`src/rtl/mux2a1_cuatrobits_fifo_rr_if.sv`:
```
// ----------------------------------------------------------------------------
// mux2a1_cuatrobits_fifo_rr_if
// Bundles the two lane push handshakes, the merged output stream and the
// sticky overflow flags of the 2-to-1 lane merger into one interface.
//
// Signals
//   valid_in0 / data_in0   lane 0 push request and word
//   valid_in1 / data_in1   lane 1 push request and word
//   ready0 / ready1        lane FIFO can take a word this cycle
//   valid_out / data_out   merged stream towards the 1-to-2 demux
//   overflow0 / overflow1  sticky dropped-push indicators
//
// Modports
//   master  the producer side (drives pushes, observes status and stream)
//   slave   the merger itself
// ----------------------------------------------------------------------------
interface mux2a1_cuatrobits_fifo_rr_if #(
    parameter int DATA_W = 4
);
    logic              valid_in0;
    logic [DATA_W-1:0] data_in0;
    logic              valid_in1;
    logic [DATA_W-1:0] data_in1;
    logic              ready0;
    logic              ready1;
    logic              valid_out;
    logic [DATA_W-1:0] data_out;
    logic              overflow0;
    logic              overflow1;

    modport master (
        output valid_in0, data_in0, valid_in1, data_in1,
        input  ready0, ready1, valid_out, data_out, overflow0, overflow1
    );

    modport slave (
        input  valid_in0, data_in0, valid_in1, data_in1,
        output ready0, ready1, valid_out, data_out, overflow0, overflow1
    );
endinterface

```
`src/rtl/mux2a1_cuatrobits_fifo_rr.sv`:
```
// ----------------------------------------------------------------------------
// mux2a1_cuatrobits_fifo_rr
// Merges two DATA_W-bit lanes into a single stream on clk_2f with strict
// alternation lane0, lane1, lane0, ... so a downstream 1-to-2 demux whose
// selector starts at 0 and toggles on every valid word can rebuild both
// lanes. Each lane owns a DEPTH-entry FIFO; the output stalls whenever the
// lane whose turn it is has nothing buffered.
//
// Ports
//   clk_2f    single clock, all state updates on its rising edge
//   reset_L   asynchronous reset, active-low
//   bus       mux2a1_cuatrobits_fifo_rr_if.slave
//             (lane pushes, ready0/1, valid_out/data_out, overflow0/1)
//
// Parameters
//   DATA_W    word width (default 4)
//   DEPTH     entries per lane FIFO, power of 2, >= 2 (default 4)
//
// Configuration macro
//   MUX2A1_HOLD_LAST_EN  when defined, data_out keeps the last popped word
//                        during idle cycles; otherwise it is 0 when idle.
// ----------------------------------------------------------------------------
module mux2a1_cuatrobits_fifo_rr #(
    parameter int DATA_W = 4,
    parameter int DEPTH  = 4
) (
    input  logic                          clk_2f,
    input  logic                          reset_L,
    mux2a1_cuatrobits_fifo_rr_if.slave    bus
);
    localparam int                ADDR_W   = $clog2(DEPTH);
    localparam logic [ADDR_W:0]   FULL_CNT = (ADDR_W + 1)'(DEPTH);
    localparam logic [ADDR_W:0]   CNT_ONE  = (ADDR_W + 1)'(1);
    localparam logic [ADDR_W-1:0] PTR_ONE  = ADDR_W'(1);

    typedef enum logic {
        LANE0 = 1'b0,
        LANE1 = 1'b1
    } lane_t;

    logic [DATA_W-1:0] mem [2][DEPTH];
    logic [ADDR_W-1:0] wr_ptr [2];
    logic [ADDR_W-1:0] rd_ptr [2];
    logic [ADDR_W:0]   count [2];
    lane_t             sel;
    logic [1:0]        overflow;
    logic              valid_q;
    logic [DATA_W-1:0] data_q;

    logic [1:0]        valid_in;
    logic [DATA_W-1:0] data_in [2];
    logic [1:0]        ready;
    logic [1:0]        push;
    logic [1:0]        pop;
    logic [DATA_W-1:0] head;

    assign valid_in   = {bus.valid_in1, bus.valid_in0};
    assign data_in[0] = bus.data_in0;
    assign data_in[1] = bus.data_in1;

    // Only the lane whose turn it is may pop, and only if it holds data.
    // A full lane being popped this cycle frees a slot, so it still accepts.
    // ready is forced low while reset is held so nothing is written then.
    always_comb begin
        pop  = '0;
        ready = '0;
        push = '0;
        pop[0] = (sel == LANE0) && (count[0] != '0);
        pop[1] = (sel == LANE1) && (count[1] != '0);
        for (int n = 0; n < 2; n++) begin
            ready[n] = reset_L && ((count[n] < FULL_CNT) || pop[n]);
            push[n]  = valid_in[n] && ready[n];
        end
    end

    assign head = (sel == LANE1) ? mem[1][rd_ptr[1]] : mem[0][rd_ptr[0]];

    // Storage array is kept out of the reset domain; emptiness is tracked
    // by the counts, so stale contents are never observable.
    always_ff @(posedge clk_2f) begin
        for (int n = 0; n < 2; n++) begin
            if (push[n]) begin
                mem[n][wr_ptr[n]] <= data_in[n];
            end
        end
    end

    // Pointer, count, selector, overflow and output registers. The selector
    // only advances on a pop, never skipping an empty lane, which keeps the
    // lane pairing the downstream demux relies on.
    always_ff @(posedge clk_2f or negedge reset_L) begin
        if (!reset_L) begin
            for (int n = 0; n < 2; n++) begin
                wr_ptr[n] <= '0;
                rd_ptr[n] <= '0;
                count[n]  <= '0;
            end
            sel      <= LANE0;
            overflow <= '0;
            valid_q  <= 1'b0;
            data_q   <= '0;
        end else begin
            for (int n = 0; n < 2; n++) begin
                if (push[n]) begin
                    wr_ptr[n] <= wr_ptr[n] + PTR_ONE;
                end
                if (pop[n]) begin
                    rd_ptr[n] <= rd_ptr[n] + PTR_ONE;
                end
                count[n] <= count[n] + (push[n] ? CNT_ONE : '0)
                                     - (pop[n]  ? CNT_ONE : '0);
                if (valid_in[n] && !ready[n]) begin
                    overflow[n] <= 1'b1;
                end
            end
            if (|pop) begin
                valid_q <= 1'b1;
                data_q  <= head;
                sel     <= (sel == LANE0) ? LANE1 : LANE0;
            end else begin
                valid_q <= 1'b0;
`ifdef MUX2A1_HOLD_LAST_EN
                data_q  <= data_q;
`else
                data_q  <= '0;
`endif
            end
        end
    end

    assign bus.ready0    = ready[0];
    assign bus.ready1    = ready[1];
    assign bus.valid_out = valid_q;
    assign bus.data_out  = data_q;
    assign bus.overflow0 = overflow[0];
    assign bus.overflow1 = overflow[1];

endmodule
```
`src/flat_wrapper.sv`:
```
// flat-port wrapper written by rule: the top's interface ports become plain ports
module mux2a1_cuatrobits_fifo_rr_flat 
#(
    parameter int DATA_W = 4,
    parameter int DEPTH  = 4
)
  (clk_2f, reset_L, bus_valid_in0, bus_data_in0, bus_valid_in1, bus_data_in1, bus_ready0, bus_ready1, bus_valid_out, bus_data_out, bus_overflow0, bus_overflow1);
  mux2a1_cuatrobits_fifo_rr_if #(.DATA_W(DATA_W)) bus_i ();
  input  logic clk_2f;
  input  logic reset_L;
  input wire logic [$bits(bus_i.valid_in0)-1:0] bus_valid_in0;
  input wire logic [$bits(bus_i.data_in0)-1:0] bus_data_in0;
  input wire logic [$bits(bus_i.valid_in1)-1:0] bus_valid_in1;
  input wire logic [$bits(bus_i.data_in1)-1:0] bus_data_in1;
  output wire logic [$bits(bus_i.ready0)-1:0] bus_ready0;
  output wire logic [$bits(bus_i.ready1)-1:0] bus_ready1;
  output wire logic [$bits(bus_i.valid_out)-1:0] bus_valid_out;
  output wire logic [$bits(bus_i.data_out)-1:0] bus_data_out;
  output wire logic [$bits(bus_i.overflow0)-1:0] bus_overflow0;
  output wire logic [$bits(bus_i.overflow1)-1:0] bus_overflow1;
  assign bus_i.valid_in0 = bus_valid_in0;
  assign bus_i.data_in0 = bus_data_in0;
  assign bus_i.valid_in1 = bus_valid_in1;
  assign bus_i.data_in1 = bus_data_in1;
  assign bus_ready0 = bus_i.ready0;
  assign bus_ready1 = bus_i.ready1;
  assign bus_valid_out = bus_i.valid_out;
  assign bus_data_out = bus_i.data_out;
  assign bus_overflow0 = bus_i.overflow0;
  assign bus_overflow1 = bus_i.overflow1;
  mux2a1_cuatrobits_fifo_rr #(.DATA_W(DATA_W), .DEPTH(DEPTH)) u_core (.clk_2f(clk_2f), .reset_L(reset_L), .bus(bus_i));
endmodule
```
`config.mk`:
```
export PLATFORM = asap7
export DESIGN_NAME = mux2a1_cuatrobits_fifo_rr_flat
export DESIGN_NICKNAME = d
export VERILOG_FILES = /design/src/rtl/mux2a1_cuatrobits_fifo_rr_if.sv /design/src/rtl/mux2a1_cuatrobits_fifo_rr.sv /design/src/flat_wrapper.sv
export SDC_FILE = /design/constraint.sdc
export NUM_CORES = 1
export LEC_CHECK = 0
export ABC_AREA = 1
export BUFFER_PORTS_ARGS = -buffer_cell BUFx4_ASAP7_75t_R
export CELL_PAD_IN_SITES_DETAIL_PLACEMENT = 1
export CELL_PAD_IN_SITES_GLOBAL_PLACEMENT = 1
export CORE_MARGIN = 0.5
export CORE_UTILIZATION = 42
export CORNER = BC
export CTS_BUF_LIST = BUFx8_ASAP7_75t_R
export DETAILED_ROUTE_END_ITERATION = 8
export PLACE_DENSITY = 0.71
export SLEW_MARGIN = 15
export SYNTH_ARGS = -nofsm -noshare
export SYNTH_HDL_FRONTEND = slang
export SYNTH_SLANG_ARGS = --single-unit
```
`constraint.sdc`:
```
# times in ps, capacitances in fF
create_clock -name clk_2f -period 180 [get_ports clk_2f]
set_input_delay 36 -clock clk_2f [delete_from_list [all_inputs] [get_ports clk_2f]]
set_output_delay 36 -clock clk_2f [all_outputs]
set_load 0.5 [all_outputs]
```
`asap7_excerpts/config.mk`:
```
# Excerpt of asap7/config.mk
# The design's config.mk overrides what is set with ?=.
export DONT_USE_CELLS          = *x1p*_ASAP7* *xp*_ASAP7*
export DONT_USE_CELLS          += SDF* ICG*
export MIN_ROUTING_LAYER       ?= M2
export MIN_CLK_ROUTING_LAYER   ?= M4
export MAX_ROUTING_LAYER       ?= M7
```
`asap7_excerpts/tech.lef`:
```
# Excerpt of asap7/lef/asap7_tech_1x_201209.lef
LAYER M1
  TYPE ROUTING ;
  DIRECTION VERTICAL ;
  PITCH 0.036 ;
  WIDTH 0.018 ;
END M1
LAYER M2
  TYPE ROUTING ;
  DIRECTION HORIZONTAL ;
  WIDTH 0.018 ;
  PITCH 0.045 0.036 ;
END M2
LAYER M3
  TYPE ROUTING ;
  DIRECTION VERTICAL ;
  PITCH 0.036 ;
  WIDTH 0.018 ;
END M3
LAYER M4
  TYPE ROUTING ;
  DIRECTION HORIZONTAL ;
  PITCH 0.048 ;
  WIDTH 0.024 ;
END M4
LAYER M5
  TYPE ROUTING ;
  DIRECTION VERTICAL ;
  PITCH 0.048 ;
  WIDTH 0.024 ;
END M5
LAYER M6
  TYPE ROUTING ;
  DIRECTION HORIZONTAL ;
  PITCH 0.064 ;
  WIDTH 0.032 ;
END M6
LAYER M7
  TYPE ROUTING ;
  DIRECTION VERTICAL ;
  PITCH 0.064 ;
  WIDTH 0.032 ;
  TYPE ROUTING ;
  DIRECTION VERTICAL ;
END M7
# Excerpt of asap7/lef/asap7sc7p5t_28_R_1x_220121a.lef
SITE asap7sc7p5t
  CLASS CORE ;
  SIZE 0.054 BY 0.270 ;
END asap7sc7p5t
```
`asap7_excerpts/setRC.tcl`:
```
# Excerpt of asap7/setRC.tcl
# kohm/um and fF/um, for estimates until the routed wires are extracted.
set_layer_rc -layer M2 -resistance 4.62311E-02 -capacitance 1.84542E-01
set_layer_rc -layer M3 -resistance 3.63251E-02 -capacitance 1.53955E-01
set_layer_rc -layer M4 -resistance 2.03083E-02 -capacitance 1.89434E-01
set_layer_rc -layer M5 -resistance 1.93005E-02 -capacitance 1.71593E-01
set_layer_rc -layer M6 -resistance 1.18619E-02 -capacitance 1.76146E-01
set_layer_rc -layer M7 -resistance 1.25311E-02 -capacitance 1.47030E-01
set_wire_rc -signal -resistance 3.23151E-02 -capacitance 1.73323E-01
set_wire_rc -clock -resistance 5.13971E-02 -capacitance 1.44549E-01
```
`asap7_excerpts/cells.lib`:
```
/* Excerpt of the cell library that the flow read, with its values unchanged. It holds, for a
   selection of cell families, the type with the most instances after synthesis (run 1). It also
   covers part of the worst setup path after synthesis (run 1). Some of that path's arcs have their
   delay table, with only the index points near the path's slews and loads. Units and nominal
   conditions, the same in each file, are given once. Everything else is left out. */
/* asap7/lib/NLDM/asap7sc7p5t_INVBUF_RVT_FF_nldm_220122.lib.gz */
library (asap7sc7p5t_INVBUF_RVT_FF_nldm_211120) {
  delay_model : table_lookup;
  capacitive_load_unit (1,ff);
  leakage_power_unit : "1pW";
  time_unit : "1ps";
  voltage_unit : "1V";
  nom_temperature : 0;
  nom_voltage : 0.77;
  operating_conditions (PVT_0P77V_0C) {
    process : 1;
    temperature : 0;
    voltage : 0.77;
  }
  lu_table_template (delay_template_7x7_x1) {
    variable_1 : input_net_transition;
    variable_2 : total_output_net_capacitance;
  }
  cell (BUFx6f_ASAP7_75t_R) {
    area : 0.1458;
    pin (Y) {
      direction : output;
      function : "A";
      timing () {
        related_pin : "A";
        timing_sense : positive_unate;
        timing_type : combinational;
        cell_rise (delay_template_7x7_x1) {
          index_1 ("5, 10, 20, 40");
          index_2 ("5.76, 11.52");
          values ( \
            "12.8783, 15.8158", \
            "14.4453, 17.3573", \
            "17.0001, 19.9247", \
            "20.5212, 23.5191" \
          );
        }
      }
    }
    pin (A) {
      direction : input;
      capacitance : 1.33316;
      rise_capacitance : 1.33316;
      fall_capacitance : 1.32962;
    }
  }
  cell (INVx1_ASAP7_75t_R) {
    area : 0.04374;
    leakage_power () {
      value : 32.6162;
    }
    pin (Y) {
      direction : output;
      function : "!A";
    }
    pin (A) {
      direction : input;
      capacitance : 0.683716;
      rise_capacitance : 0.683678;
      fall_capacitance : 0.683716;
    }
  }
  cell (INVx4_ASAP7_75t_R) {
    area : 0.08748;
    pin (Y) {
      direction : output;
      function : "!A";
      timing () {
        related_pin : "A";
        timing_sense : negative_unate;
        timing_type : combinational;
        cell_fall (delay_template_7x7_x1) {
          index_1 ("10, 20");
          index_2 ("2.88, 5.76");
          values ( \
            "5.67323, 7.83062", \
            "7.1301, 9.94438" \
          );
        }
      }
    }
    pin (A) {
      direction : input;
      capacitance : 2.5933;
      rise_capacitance : 2.5933;
      fall_capacitance : 2.58961;
    }
  }
}
/* asap7/lib/NLDM/asap7sc7p5t_OA_RVT_FF_nldm_211120.lib.gz */
library (asap7sc7p5t_OA_RVT_FF_nldm_211120) {
  cell (OAI21x1_ASAP7_75t_R) {
    area : 0.11664;
    leakage_power () {
      value : 91.5746;
    }
    pin (Y) {
      direction : output;
      function : "(!A1 * !A2) + (!B)";
    }
    pin (A1) {
      direction : input;
      capacitance : 1.23921;
      rise_capacitance : 1.23921;
      fall_capacitance : 1.22492;
    }
    pin (A2) {
      direction : input;
      capacitance : 1.07892;
      rise_capacitance : 1.07761;
      fall_capacitance : 1.07892;
    }
    pin (B) {
      direction : input;
      capacitance : 1.37889;
      rise_capacitance : 1.37827;
      fall_capacitance : 1.37889;
    }
  }
}
/* asap7/lib/NLDM/asap7sc7p5t_SIMPLE_RVT_FF_nldm_211120.lib.gz */
library (asap7sc7p5t_SIMPLE_RVT_FF_nldm_250407) {
  lu_table_template (delay_template_7x7) {
    variable_1 : input_net_transition;
    variable_2 : total_output_net_capacitance;
  }
  cell (AND2x2_ASAP7_75t_R) {
    area : 0.08748;
    pin (Y) {
      direction : output;
      function : "(A * B)";
      timing () {
        related_pin : "B";
        timing_sense : positive_unate;
        timing_type : combinational;
        cell_fall (delay_template_7x7) {
          index_1 ("20, 40");
          index_2 ("1.44, 2.88");
          values ( \
            "18.7696, 20.9977", \
            "23.5796, 25.9486" \
          );
        }
      }
    }
    pin (A) {
      direction : input;
      capacitance : 0.565527;
      rise_capacitance : 0.565527;
      fall_capacitance : 0.554236;
    }
    pin (B) {
      direction : input;
      capacitance : 0.577011;
      rise_capacitance : 0.576139;
      fall_capacitance : 0.577011;
    }
  }
  cell (NAND2x1_ASAP7_75t_R) {
    area : 0.08748;
    cell_leakage_power : 73.0228;
    leakage_power () {
      value : 73.0228;
    }
    pin (Y) {
      direction : output;
      function : "(!A) + (!B)";
    }
    pin (A) {
      direction : input;
      capacitance : 1.07898;
      rise_capacitance : 1.07898;
      fall_capacitance : 1.04531;
    }
    pin (B) {
      direction : input;
      capacitance : 1.08055;
      rise_capacitance : 1.07894;
      fall_capacitance : 1.08055;
    }
  }
  cell (NOR2x2_ASAP7_75t_R) {
    area : 0.1458;
    pin (Y) {
      direction : output;
      function : "(!A * !B)";
      timing () {
        related_pin : "B";
        timing_sense : negative_unate;
        timing_type : combinational;
        cell_fall (delay_template_7x7) {
          index_1 ("10, 20, 40");
          index_2 ("5.76, 11.52");
          values ( \
            "12.7118, 19.545", \
            "15.7468, 22.679", \
            "20.1329, 28.7236" \
          );
        }
      }
    }
    pin (A) {
      direction : input;
      capacitance : 2.10831;
      rise_capacitance : 2.03878;
      fall_capacitance : 2.10831;
    }
    pin (B) {
      direction : input;
      capacitance : 2.22658;
      rise_capacitance : 2.22658;
      fall_capacitance : 2.22236;
    }
  }
}
/* asap7/lib/NLDM/asap7sc7p5t_SEQ_RVT_FF_nldm_220123.lib */
library (asap7sc7p5t_SEQ_RVT_FF_nldm_220123) {
  cell (DFFHQNx1_ASAP7_75t_R) {
    area : 0.2916;
    leakage_power () {
      value : 150.698;
    }
    pin (QN) {
      direction : output;
      function : "IQN";
    }
    pin (CLK) {
      direction : input;
      capacitance : 0.52201;
      rise_capacitance : 0.517449;
      fall_capacitance : 0.52201;
    }
    pin (D) {
      direction : input;
      capacitance : 0.62135;
      rise_capacitance : 0.62135;
      fall_capacitance : 0.619256;
    }
    ff (IQN,IQNN) {
      clocked_on : "CLK";
      next_state : "!D";
    }
  }
}
```
The excerpt's cells in the synthesized netlist (run 1).
Instances and area: INVx1 (count 45, area 1.968 µm²); OAI21x1 (count 39, area 4.549 µm²); NAND2x1 (count 33, area 2.887 µm²); DFFHQNx1 (count 32, area 9.331 µm²); AND2x2 (count 9, area 0.787 µm²); NOR2x2 (count 2, area 0.292 µm²); BUFx6f (count 1, area 0.146 µm²); INVx4 (count 1, area 0.087 µm²); other types (18) (count 167, area 25.442 µm²); all cells (count 329, area 45.490 µm²).

Slew, load and delay along the worst setup path after synthesis (run 1). Ideal clock, no wire load.

Path kind: register to register. Launch clock arrival: 0.0 ps.

Arc by arc: DFFASRHQNx1 (timing arc CLK -> QN, edges rise -> rise, slew at the input 0.0 ps, fanout 1, load capacitance 1.33 fF, arc delay 38.4 ps, arrival at the output 38.4 ps); BUFx6f (timing arc A -> Y, edges rise -> rise, slew at the input 17.7 ps, fanout 7, load capacitance 9.34 fF, arc delay 18.2 ps, arrival at the output 56.7 ps); INVx4 (timing arc A -> Y, edges rise -> fall, slew at the input 12.9 ps, fanout 4, load capacitance 4.25 fF, arc delay 7.2 ps, arrival at the output 63.9 ps); OAI21x1 (timing arc A2 -> Y, edges fall -> rise, slew at the input 8.5 ps, fanout 3, load capacitance 3.53 fF, arc delay 15.7 ps, arrival at the output 79.6 ps); NOR2x2 (timing arc B -> Y, edges rise -> fall, slew at the input 30.2 ps, fanout 3, load capacitance 6.91 fF, arc delay 19.5 ps, arrival at the output 99.1 ps); BUFx4f (timing arc A -> Y, edges fall -> fall, slew at the input 24.0 ps, fanout 10, load capacitance 13.36 fF, arc delay 25.6 ps, arrival at the output 124.7 ps); AND2x2 (timing arc B -> Y, edges fall -> fall, slew at the input 20.2 ps, fanout 1, load capacitance 1.65 fF, arc delay 19.1 ps, arrival at the output 143.8 ps); FAx1 (timing arc CI -> SN, edges fall -> fall, slew at the input 7.9 ps, fanout 1, load capacitance 0.68 fF, arc delay 26.6 ps, arrival at the output 170.4 ps); INVx1 (timing arc A -> Y, edges fall -> rise, slew at the input 23.7 ps, fanout 1, load capacitance 0.62 fF, arc delay 8.8 ps, arrival at the output 179.2 ps).

Arrival time: 179.2 ps. Required time: 165.0 ps. Path slack: -14.2 ps.

==> results of run 1 <==
[kinds of logic after synthesis]
kind of cell	synth area share, %
compound gates	17.18
buf+inv	9.391
simple gates	30.38
fa+ha+maj	0.8974
flops	38.85
xor+xnor	3.205
other cells	0.09615
[layer usage]
layer  vias up  global-route usage (%)  wire, um  part of all wire, %
M3          45                   14.93       383                   53
M5           0                   1.836        15                  2.1
M4          18                   1.806        20                  2.8
M1        1108                       -         -                    -
M2        1438                   16.28       308                   42
M6           0                       0         0                    0
M7           -                       0         0                    0
[metrics by stage]
| step | area, um^2 | util [%] | setup slack [ps] |
|---|---|---|---|
| after floorplan | 46.61 | - | -10.43 |
| after global placement | 50.74 | 47.95 | 5.033 |
| after detailed placement | 50.74 | 47.95 | 1.529 |
| after CTS | 52.25 | 49.38 | -0.3510 |
| after global routing | 53.30 | 50.37 | -5.007 |
| final | 53.30 | 50.37 | 2.953 |
[sequential cells by signal, summed over array words and instances (netlist names)]
| register | cells |
|---|---|
| u_core.rd_ptr | 4 |
| u_core.wr_ptr | 4 |
| u_core.bus.data_out | 4 |
| u_core.sel | 1 |
| u_core.overflow | 2 |
| u_core.mem | 32 |
| u_core.bus.valid_out | 1 |
| u_core.count | 6 |
[final timing paths]
path                                             from                               end  slack, ps  cells after the start
max                            u_core.sel$_DFFE_PN0P_         u_core.count[1]$_DFF_PN0_          3                      7
min                                           reset_L    u_core.overflow[0]$_DFFE_PN0P_          5                      2
max reg2reg                    u_core.sel$_DFFE_PN0P_         u_core.count[1]$_DFF_PN0_          3                      7
min reg2reg                u_core.mem[0][3]$_DFFE_PP_        u_core.mem[0][3]$_DFFE_PP_         42                      2
max in group asynchronous                     reset_L  u_core.bus.data_out[3]$_DFF_PN0_        131                      3
min in group clk_2f                     bus_valid_in0    u_core.overflow[0]$_DFFE_PN0P_         14                      2
[cell type report]
cell class,instances,share of cell area (%)
Multi-Input combinational cell,206,44.31
Sequential cell,54,33.15
Timing Repair Buffer,48,10.09
Tap cell,76,4.158
Inverter,47,4.130
Clock buffer,6,1.969
Tie cell,22,1.805
Clock inverter,2,0.2188
Timing Repair inverter,1,0.1641
[critical path, stage by stage (launching register included)]
cell and delay, ps:
DFFASRHQNx1 55, BUFx3 22, BUFx3 15, NOR2x1 9, NOR2x1 12, AND2x4 16, FAx1 28, INVx1 9
[layout by cell type, fill, tap and decap left out]
cell type,n
INVx1,45
OAI21x1,39
NAND2x1,33
NAND3x1,32
DFFHQNx1,32
NOR2x1,24
DFFASRHQNx1,22
TIEHIx1,22
AO21x1,20
BUFx3,20
BUFx4,18
NAND2x2,12
XOR2x2,8
OR2x2,8
OA21x2,8
AND2x2,7
AOI21x1,6
BUFx8,6
BUFx12f,4
BUFx6f,3
INVx4,2
NOR2x2,2
AND2x4,2
AND3x1,2
FAx1,2
INVx2,2
BUFx4f,2
INVx8,1
XOR2x1,1
BUFx2,1
[power by group]
| part | total, mW | internal, mW | switching [mW] |
|---|---|---|---|
| clock network | 0.305 | 0.155 | 0.150 |
| registers | 1.00 | 0.854 | 0.151 |
| logic | 1.66 | 0.741 | 0.918 |
| total | 2.97 | 1.75 | 1.22 |
[timing repair]
action	in CTS	in global routing
hold buffers	1	0
gates cloned	0	1
setup buffers	2	4
pin swaps	3	4
gates resized for setup	2	11
endpoints found under the hold margin	4	0
endpoints found under the setup margin	3	17
==> metrics.yaml, run 1 <==
outcome:
  status: "finished, final reports clean"
floorplanning:
  die_y_um: 11.41
  io_pins: 21
  dieArea_um2: 130.1
  initial_core_util_pct: 42.99
  coreArea_um2: 105.8
  rows: 38
  die_x_um: 11.41
clock_tree:
  clock_sinks: 54
  cts_max_level: 2
  clk_path_buf_depth: 2
  path_clk_slew_ps: 16
  cts_buffers: 5
  root_buffer: "BUFx8"
  cts_tree: "done"
  insertion_delay_ps: 39
timing:
  relSlewSlack_pct: 77.54
  post-route-min-period_ps: 177.0
  final_hold_viol_count: 0
  rsz0062_at_grt: "true"
  setup_tns_ps: 0
  max_freq_ghz: 5.648
  skew_ps: 3.012
  setup_viol: 0
  holdWs_ps: 4.852
  period_share_pct: 98.36
  tightest_slew_ps: 71.86
  drv_slew: 0
power:
  p_total_mw: 2.969
  ir_drop_uv: 15230
  power_density_nw_per_um2: 55700
  leakage_nw: 30.42
final_layout:
  nNetsFinal: 399
  syn2layout_area_growth_pct: 17.18
  multi_input_area_um2: 23.62
  finalNonFillerCells: 462
  diodes: 0
  ff_latch_area_um2: 17.67
  fillers: 690
  layout-drive-gt1-share_pct: 27.46
synth:
  yosysMostFrequentCell: "INVx1"
  synth.area.top_cells: "DFFHQNx1 (21%), DFFASRHQNx1 (18%), NAND3x1 (11%)"
  synth.distinct_cells: 26
  syn_avg_cell_area_um2: 0.1383
  synth_top_cell_by_area: "DFFHQNx1"
  synthCells: 329
  synth_common_cells: "INVx1 (45), OAI21x1 (39), NAND2x1 (33), DFFHQNx1 (32), NAND3x1 (32)"
  ys_seq_area_share_pct: 38.85
  yosysWarnings: 1
  synth_top_cell_area_share_pct: 20.51
  ys_async_sr_fraction_pct: 40.74
  ys.flop_type: "DFFHQNx1"
  yosys_register_bits: 54
  synth.cell_area_um2: 45.49
global_route:
  grt_pass1_vias: 2694
  grt_overflow: 0
  grt_start_max_net_pins: 21
  grt_pass1_wl_mm: 1.231
  grt_usage_pct: 7.167
placement:
  portBuffers: 20
  gp_congestion: 0.5110
  place_inst: 446
  dpl.hpwl_um: 568.2
drt:
  wirelength_um: 727
  drt-initial-drc-count: 35
  drc: 0
  ant_nets: 0
  first_pass_iters: 2
  via_per_inst: 5.647
  num_vias: 2609
  wl_per_cell_um: 1.574
worst_setup_path:
  start_kind: "register"
  criticalPathCategory: "reg -> reg"
  crit_arrival_ps: 203
  crit_fanout: 3
  required_ps: 206
  end_kind: "register"
flow_run:
  cap_violations: 0
hold_path:
  hold_path_class: "in -> async"
No activity file was read; power rests on OpenSTA's default activity.
==> run 2, diff against run 1 <==
--- a/config.mk
+++ b/config.mk
@@ -14,6 +14,7 @@
 export CORNER = BC
 export CTS_BUF_LIST = BUFx8_ASAP7_75t_R
 export DETAILED_ROUTE_END_ITERATION = 8
+export MAX_ROUTING_LAYER = M5
 export PLACE_DENSITY = 0.71
 export SLEW_MARGIN = 15
 export SYNTH_ARGS = -nofsm -noshare
==> run 2 against run 1 <==
Net effect: clock skew down 0.83 ps; routed wire length down 1.8%; cell area up 0.60%; largest cell class unchanged; largest power group unchanged.
==> metrics.yaml, run 2 (same netlist as run 1, synthesis figures left out) <==
outcome:
  status: "finished, final reports clean"
final_layout:
  final_common_cell: "INVx1"
  final_cell_mix: "INVx1 (45), OAI21x1 (39), NAND2x1 (33)"
  ff_latch_area_um2: 17.67  # unchanged
  layout-drive-gt1-share_pct: 27.79  # +0.33 points
  largest_reg_flops: 32  # unchanged
  nNetsFinal: 398  # -0.25%
  multi_input_area_um2: 23.74  # +0.49%
  fillers: 699  # +1.3%
  diodes: 0  # unchanged
  syn2layout_area_growth_pct: 17.88
drt:
  num_vias: 2597  # -0.46%
  wl_per_cell_um: 1.549  # -1.6%
  drc: 0  # unchanged
  drt-initial-drc-count: 65  # +86%
  ant_nets: 0  # unchanged
  via_per_inst: 5.633  # -0.24%
  first_pass_iters: 3  # +1
  wirelength_um: 714  # -1.8%
clock_tree:
  clock_sinks: 54  # unchanged
  insertion_delay_ps: 38  # about the same
  cts_max_level: 2  # unchanged
  cts_buffers: 5  # unchanged
  clk_path_buf_depth: 2  # unchanged
  cts_tree: "done"
  root_buffer: "BUFx8"
  path_clk_slew_ps: 14  # about the same
timing:
  post-route-min-period_ps: 179.5  # +2.435 ps
  skew_ps: 2.179  # -0.8336 ps
  final_hold_viol_count: 0  # unchanged
  relSlewSlack_pct: 77.79  # +0.25 points
  setup_tns_ps: 0  # unchanged
  drv_slew: 0  # unchanged
  period_share_pct: 99.71  # +1.4 points
  tightest_slew_ps: 71.07  # -0.7868 ps
  rsz0062_at_grt: "true"
  setup_viol: 0  # unchanged
  max_freq_ghz: 5.572  # -1.4%
global_route:
  grt_pass1_wl_mm: 1.210  # -1.7%
  grt_overflow: 0  # unchanged
  grt_start_max_net_pins: 21  # unchanged
  grt_usage_pct: 9.125  # +2.0 points
  grt_pass1_vias: 2676  # -0.67%
flow_run:
  cap_violations: 0  # unchanged
power:
  leakage_nw: 30.75  # +1.1%
  ir_drop_uv: 16560  # +8.7%
  p_total_mw: 3.018  # +1.7%
  power_density_nw_per_um2: 56290  # +1.0%
floorplanning:
  io_pins: 21  # unchanged
  rows: 38  # unchanged
  coreArea_um2: 105.8  # unchanged
  die_x_um: 11.41  # unchanged
  dieArea_um2: 130.1  # unchanged
  die_y_um: 11.41  # unchanged
  initial_core_util_pct: 42.99  # unchanged
worst_setup_path:
  end_kind: "register"
  crit_buf_inv: 3  # unchanged
  worstReg2RegStart: "u_core.sel$_DFFE_PN0P_"
  required_ps: 205  # about the same
  worst_path_max_delay_cell: "DFFASRHQNx1"
  crit_family: "flip-flops"
  reg2reg_depth: 7  # unchanged
  path_cells: "BUFx3, BUFx6f, AOI21x1, NOR2x1, AND2x4, FAx1, INVx1"
  ff2ff_setup_slack_ps: 0.5  # -2 ps
  start_kind: "register"
  slowest_delay_ps: 55  # about the same
  crit_arrival_ps: 204  # about the same
  r2r-end: "u_core.count[4]$_DFF_PN0_"
  crit_fanout: 3  # unchanged
  criticalPathCategory: "reg -> reg"
placement:
  dpl.hpwl_um: 567.3  # -0.16%
  gp_congestion: 0.5223  # +2.2%
  portBuffers: 20  # unchanged
hold_path:
  hold_path_class: "in -> async"
==> run 2: cell count changes in the layout (fill, tap and decap cells not counted), sizes merged <==
cell,change
BUF,+1
INV,-2
==> run 2: what timing repair did <==
action,in CTS,in global routing
hold buffers,1,0
gates resized for setup,2,14
setup buffers,2,3
cloned,0,1
endpoints found under the setup margin,3,18
pin swaps,5,4
endpoints found under the hold margin,4,0
==> run 2: worst max path at each step <==
stage / from / cells past startpoint / endpoint
after floorplan: u_core.sel$_DFFE_PN0P_ / 8 / u_core.count[1]$_DFF_PN0_
after global placement: u_core.sel$_DFFE_PN0P_ / 8 / u_core.count[5]$_DFF_PN0_
after detailed placement: u_core.sel$_DFFE_PN0P_ / 7 / u_core.count[1]$_DFF_PN0_
after CTS: u_core.sel$_DFFE_PN0P_ / 7 / u_core.count[1]$_DFF_PN0_
after global routing: u_core.sel$_DFFE_PN0P_ / 7 / u_core.count[4]$_DFF_PN0_
final: u_core.sel$_DFFE_PN0P_ / 7 / u_core.count[4]$_DFF_PN0_
==> run 2: final cells by class <==
| class | count | share of cell area [%] |
|---|---|---|
| well taps | 76 | 4.133 |
| repair inverters | 1 | 0.1631 |
| multi-input cells | 206 | 44.26 |
| flip-flops and latches | 54 | 32.95 |
| inverters | 47 | 4.105 |
| clock buffers | 8 | 2.610 |
| tie cells | 22 | 1.794 |
| repair buffers | 47 | 9.978 |
==> run 2: through the flow <==
stage,std cells,cell area [um^2],utilization [%],setup WS [ps],hold WS [ps]
finish,461,53.63,50.68,0.5184,6.217
global placement,446,50.74,47.95,4.976,40.27
detailed placement,446,50.74,47.95,0.8915,39.87
global route,461,53.63,50.68,-7.185,5.579
floorplan,350,46.61,-,-10.43,19.10
CTS,457,52.49,49.60,-0.2485,6.100
==> run 2: metal layers <==
layer	track usage [%]	wire [um]	vias up
M1	-	-	1106
M2	16.29	302	1416
M3	14.33	368	55
M4	1.716	28	20
M5	1.898	14	0
M6	-	0	0
M7	-	0	-
==> run 2: power breakdown <==
part           switching [mW]  internal, mW  total [mW]
Clock                   0.146         0.201       0.347
Sequential              0.156         0.854        1.01
Combinational           0.917         0.744        1.66
Total                    1.22          1.80        3.02
==> run 3, diff against run 2 <==
--- a/config.mk
+++ b/config.mk
@@ -5,7 +5,6 @@
 export SDC_FILE = /design/constraint.sdc
 export NUM_CORES = 1
 export LEC_CHECK = 0
-export ABC_AREA = 1
 export BUFFER_PORTS_ARGS = -buffer_cell BUFx4_ASAP7_75t_R
 export CELL_PAD_IN_SITES_DETAIL_PLACEMENT = 1
 export CELL_PAD_IN_SITES_GLOBAL_PLACEMENT = 1
@@ -15,7 +14,7 @@
 export CTS_BUF_LIST = BUFx8_ASAP7_75t_R
 export DETAILED_ROUTE_END_ITERATION = 8
 export MAX_ROUTING_LAYER = M5
-export PLACE_DENSITY = 0.71
+export PLACE_DENSITY = 0.72
 export SLEW_MARGIN = 15
 export SYNTH_ARGS = -nofsm -noshare
 export SYNTH_HDL_FRONTEND = slang
==> run 3 against run 2 <==
Net effect: the flow now finishes with violations (negative setup slack); area after synthesis is 18% lower; worst setup slack worse by 3.6 ps; clock-buffer cell count is 3 lower; non-clock buffer count is 3 lower; sequential power hardly changed; sequential share of layout area is 7.2 points higher; maximum frequency is 2.0% lower; critical path depth is 1 higher; critical path type unchanged.
==> metrics.yaml, run 3 <==
outcome:
  status: "finished with violations"
  violations: "negative setup slack"
global_route:
  gr-usage-m3_pct: 14.31  # -0.015 points
  grt_usage_pct: 9.877  # +0.75 points
  grt_start_max_net_pins: 23  # +9.5%
  top_usage_layer: "M2"
  grt_overflow: 0  # unchanged
  grt_pass1_vias: 2233  # -17%
  use_m2_pct: 19.35  # +3.1 points
  grt_pass1_wl_mm: 1.056  # -13%
  m4_usage_pct: 1.704  # -0.012 points
placement:
  place_ws_ps: 0.5280  # -0.3635 ps
  gp_congestion: 0.5519  # +5.7%
  dpl.hpwl_um: 475.5  # -16%
  portBuffers: 20  # unchanged
final_layout:
  layout-drive-gt1-share_pct: 35.37  # +7.6 points
  final_cell_mix: "INVx1 (42), DFFHQNx1 (32), DFFASRHQNx1 (22), TIEHIx1 (22), AO21x1 (21)"
  syn2layout_area_growth_pct: 18.25
  final_common_cell: "INVx1"
  nNetsFinal: 341  # -14%
  largest_reg_flops: 32  # unchanged
  post-route-util_pct: 51.34  # +0.67 points
  diodes: 0  # unchanged
  fillers: 586  # -16%
synth:
  ys_seq_area_share_pct: 47.45  # +8.6 points
  yosysWarnings: 1  # unchanged
  synth.distinct_cells: 28  # +7.7%
  syn_avg_cell_area_um2: 0.1384  # +0.12%
  yosys_register_bits: 54  # unchanged
  synth_common_cells: "INVx1 (42), DFFHQNx1 (32), DFFASRHQNx1 (22), AO21x1 (21), AND3x1 (20)"
  synth.cell_area_um2: 37.24  # -18%
  synth.area.top_cells: "DFFHQNx1 (25%), DFFASRHQNx1 (22%), AO21x1 (4.9%)"
  synthCells: 269  # -18%
  synth_top_cell_by_area: "DFFHQNx1"
  synth_top_cell_area_share_pct: 25.06  # +4.5 points
  yosysMostFrequentCell: "INVx1"
  ys.flop_type: "DFFHQNx1"
  ys_async_sr_fraction_pct: 40.74  # unchanged
worst_setup_path:
  end_kind: "register"
  crit_buf_inv: 2  # -1
  criticalPathCategory: "reg -> reg"
  crit_arrival_ps: 209  # +5 ps
  crit_fanout: 3  # unchanged
  required_ps: 206  # about the same
  start_kind: "register"
  slowest_delay_ps: 50  # -5 ps
  path_cells: "BUFx3, AO31x2, OR2x6, OA21x2, NOR2x1, FAx1, MAJx2, INVx1"
  worst_path_max_delay_cell: "DFFASRHQNx1"
  crit_family: "flip-flops"
floorplanning:
  die_x_um: 10.42  # -8.7%
  dieArea_um2: 108.5  # -17%
  die_y_um: 10.42  # -8.7%
  rows: 34  # -11%
  io_pins: 21  # unchanged
  coreArea_um2: 85.76  # -19%
  initial_core_util_pct: 43.42  # +0.43 points
timing:
  setup_tns_ps: -5.958  # -5.958 ps
  skew_ps: 3.139  # +0.9599 ps
  relSlewSlack_pct: 81.65  # +3.9 points
  holdWs_ps: 5.012  # -1.205 ps
  setup_ws_ps: -3.090  # -3.608 ps
  max_freq_ghz: 5.462  # -2.0%
  rsz0062_at_grt: "true"
  drv_slew: 0  # unchanged
  period_share_pct: 101.7  # +2.0 points
  post-route-min-period_ps: 183.1  # +3.608 ps
  final_hold_viol_count: 0  # unchanged
  tightest_slew_ps: 58.73  # -12.34 ps
  setup_viol: 3  # +3
drt:
  num_vias: 2347  # -9.6%
  drt-initial-drc-count: 32  # -51%
  first_pass_iters: 2  # -1
  wirelength_um: 629  # -12%
  via_per_inst: 5.927  # +5.2%
  ant_nets: 0  # unchanged
  wl_per_cell_um: 1.588  # +2.6%
  drc: 0  # unchanged
clock_tree:
  insertion_delay_ps: 39  # about the same
  clock_sinks: 54  # unchanged
  cts_max_level: 2  # unchanged
  root_buffer: "BUFx8"
  clk_path_buf_depth: 2  # unchanged
  cts_buffers: 5  # unchanged
  cts_tree: "done"
  path_clk_slew_ps: 14  # about the same
power:
  power_frac_comb_pct: 50.3  # -4.7 points
  clock_power_share_pct: 10.9  # -0.6 points
  swShare_pct: 33.23  # -7.2 points
  ir_drop_uv: 10170  # -39%
  pwr-share-seq_pct: 38.8  # +5.3 points
  p_int_mw: 1.721  # -4.4%
  leakage_nw: 24.99  # -19%
  power_density_nw_per_um2: 58530  # +4.0%
  switching_power_mw: 0.8563  # -30%
hold_path:
  hold_path_class: "in -> async"
flow_run:
  cap_violations: 0  # unchanged
## run 3: worst reg2reg max path: stages (launching register included)
cell and delay, ps:
DFFASRHQNx1 50, BUFx3 20, AO31x2 16, OR2x6 18
OA21x2 14, NOR2x1 11, FAx1 14, MAJx2 22
INVx1 6
## run 3: timing repair
action	CTS	global route
setup buffers	6	2
gates resized for setup	4	0
endpoints found under the setup margin	4	5
hold endpoints to repair	2	0
hold buffers	1	0
pin swaps	3	3
## run 3: final cells by class
class	count	area, um^2	area share (%)
Sequential cell	54	17.67	40.13
Tap cell	68	1.983	4.503
Clock buffer	5	0.8748	1.987
Timing Repair Buffer	44	4.330	9.834
Clock inverter	3	0.1750	0.3974
Multi-Input combinational cell	158	16.18	36.75
Tie cell	22	0.9623	2.185
Inverter	42	1.852	4.205
## run 3: metrics by stage
step                total power, mW  instance area (um^2)  cells
finish                        2.577                 44.03    396
global route                  2.669                 44.03    396
CTS                           2.582                 43.86    394
detailed placement            2.260                 42.19    380
global placement              2.247                 42.19    380
floorplan                     2.075                 38.17    290
## run 3: worst paths after layout
path                                           startpoint                                to  slack (ps)  depth (start not counted)
min in group clk_2f                         bus_valid_in0    u_core.overflow[0]$_DFFE_PN0P_          16                          3
setup reg to reg                   u_core.sel$_DFFE_PN0P_         u_core.count[2]$_DFF_PN0_          -3                          8
hold / removal                                    reset_L      u_core.wr_ptr[1]$_DFFE_PN0P_           5                          2
hold reg to reg            u_core.overflow[0]$_DFFE_PN0P_    u_core.overflow[0]$_DFFE_PN0P_          37                          1
max in group asynchronous                         reset_L  u_core.bus.data_out[2]$_DFF_PN0_         133                          3
setup / recovery                   u_core.sel$_DFFE_PN0P_         u_core.count[2]$_DFF_PN0_          -3                          8
## run 3: power groups by stage
stage	Combinational (mW)	Sequential (mW)	Clock, mW
after floorplan	1.07	1.01	0
after global placement	1.23	1.02	0
after detailed placement	1.24	1.02	0
after CTS	1.29	1.00	0.287
after global routing	1.36	1.01	0.298
final	1.30	0.999	0.282
## run 3: kinds of logic (layout without fill, tap and decap cells)
group,after synthesis,count (layout),share of synthesized area [%]
flip-flops,54,54,47.45
AO/OA/AOI/OAI,67,67,19.03
adder cells (fa/ha/maj),4,4,1.801
XOR/XNOR,9,9,3.915
buffers and inverters,56,94,8.966
AND/OR/NAND/NOR,78,78,18.72
other,1,22,0.1175
## run 3: routing by layer
metal | wire [um] | share of wire [%] | vias to the layer above
M7 | 0 | 0 | -
M6 | 0 | 0 | 0
M5 | 10 | 1.6 | 0
M4 | 28 | 4.5 | 16
M3 | 305 | 48 | 80
M2 | 284 | 45 | 1295
M1 | - | - | 956
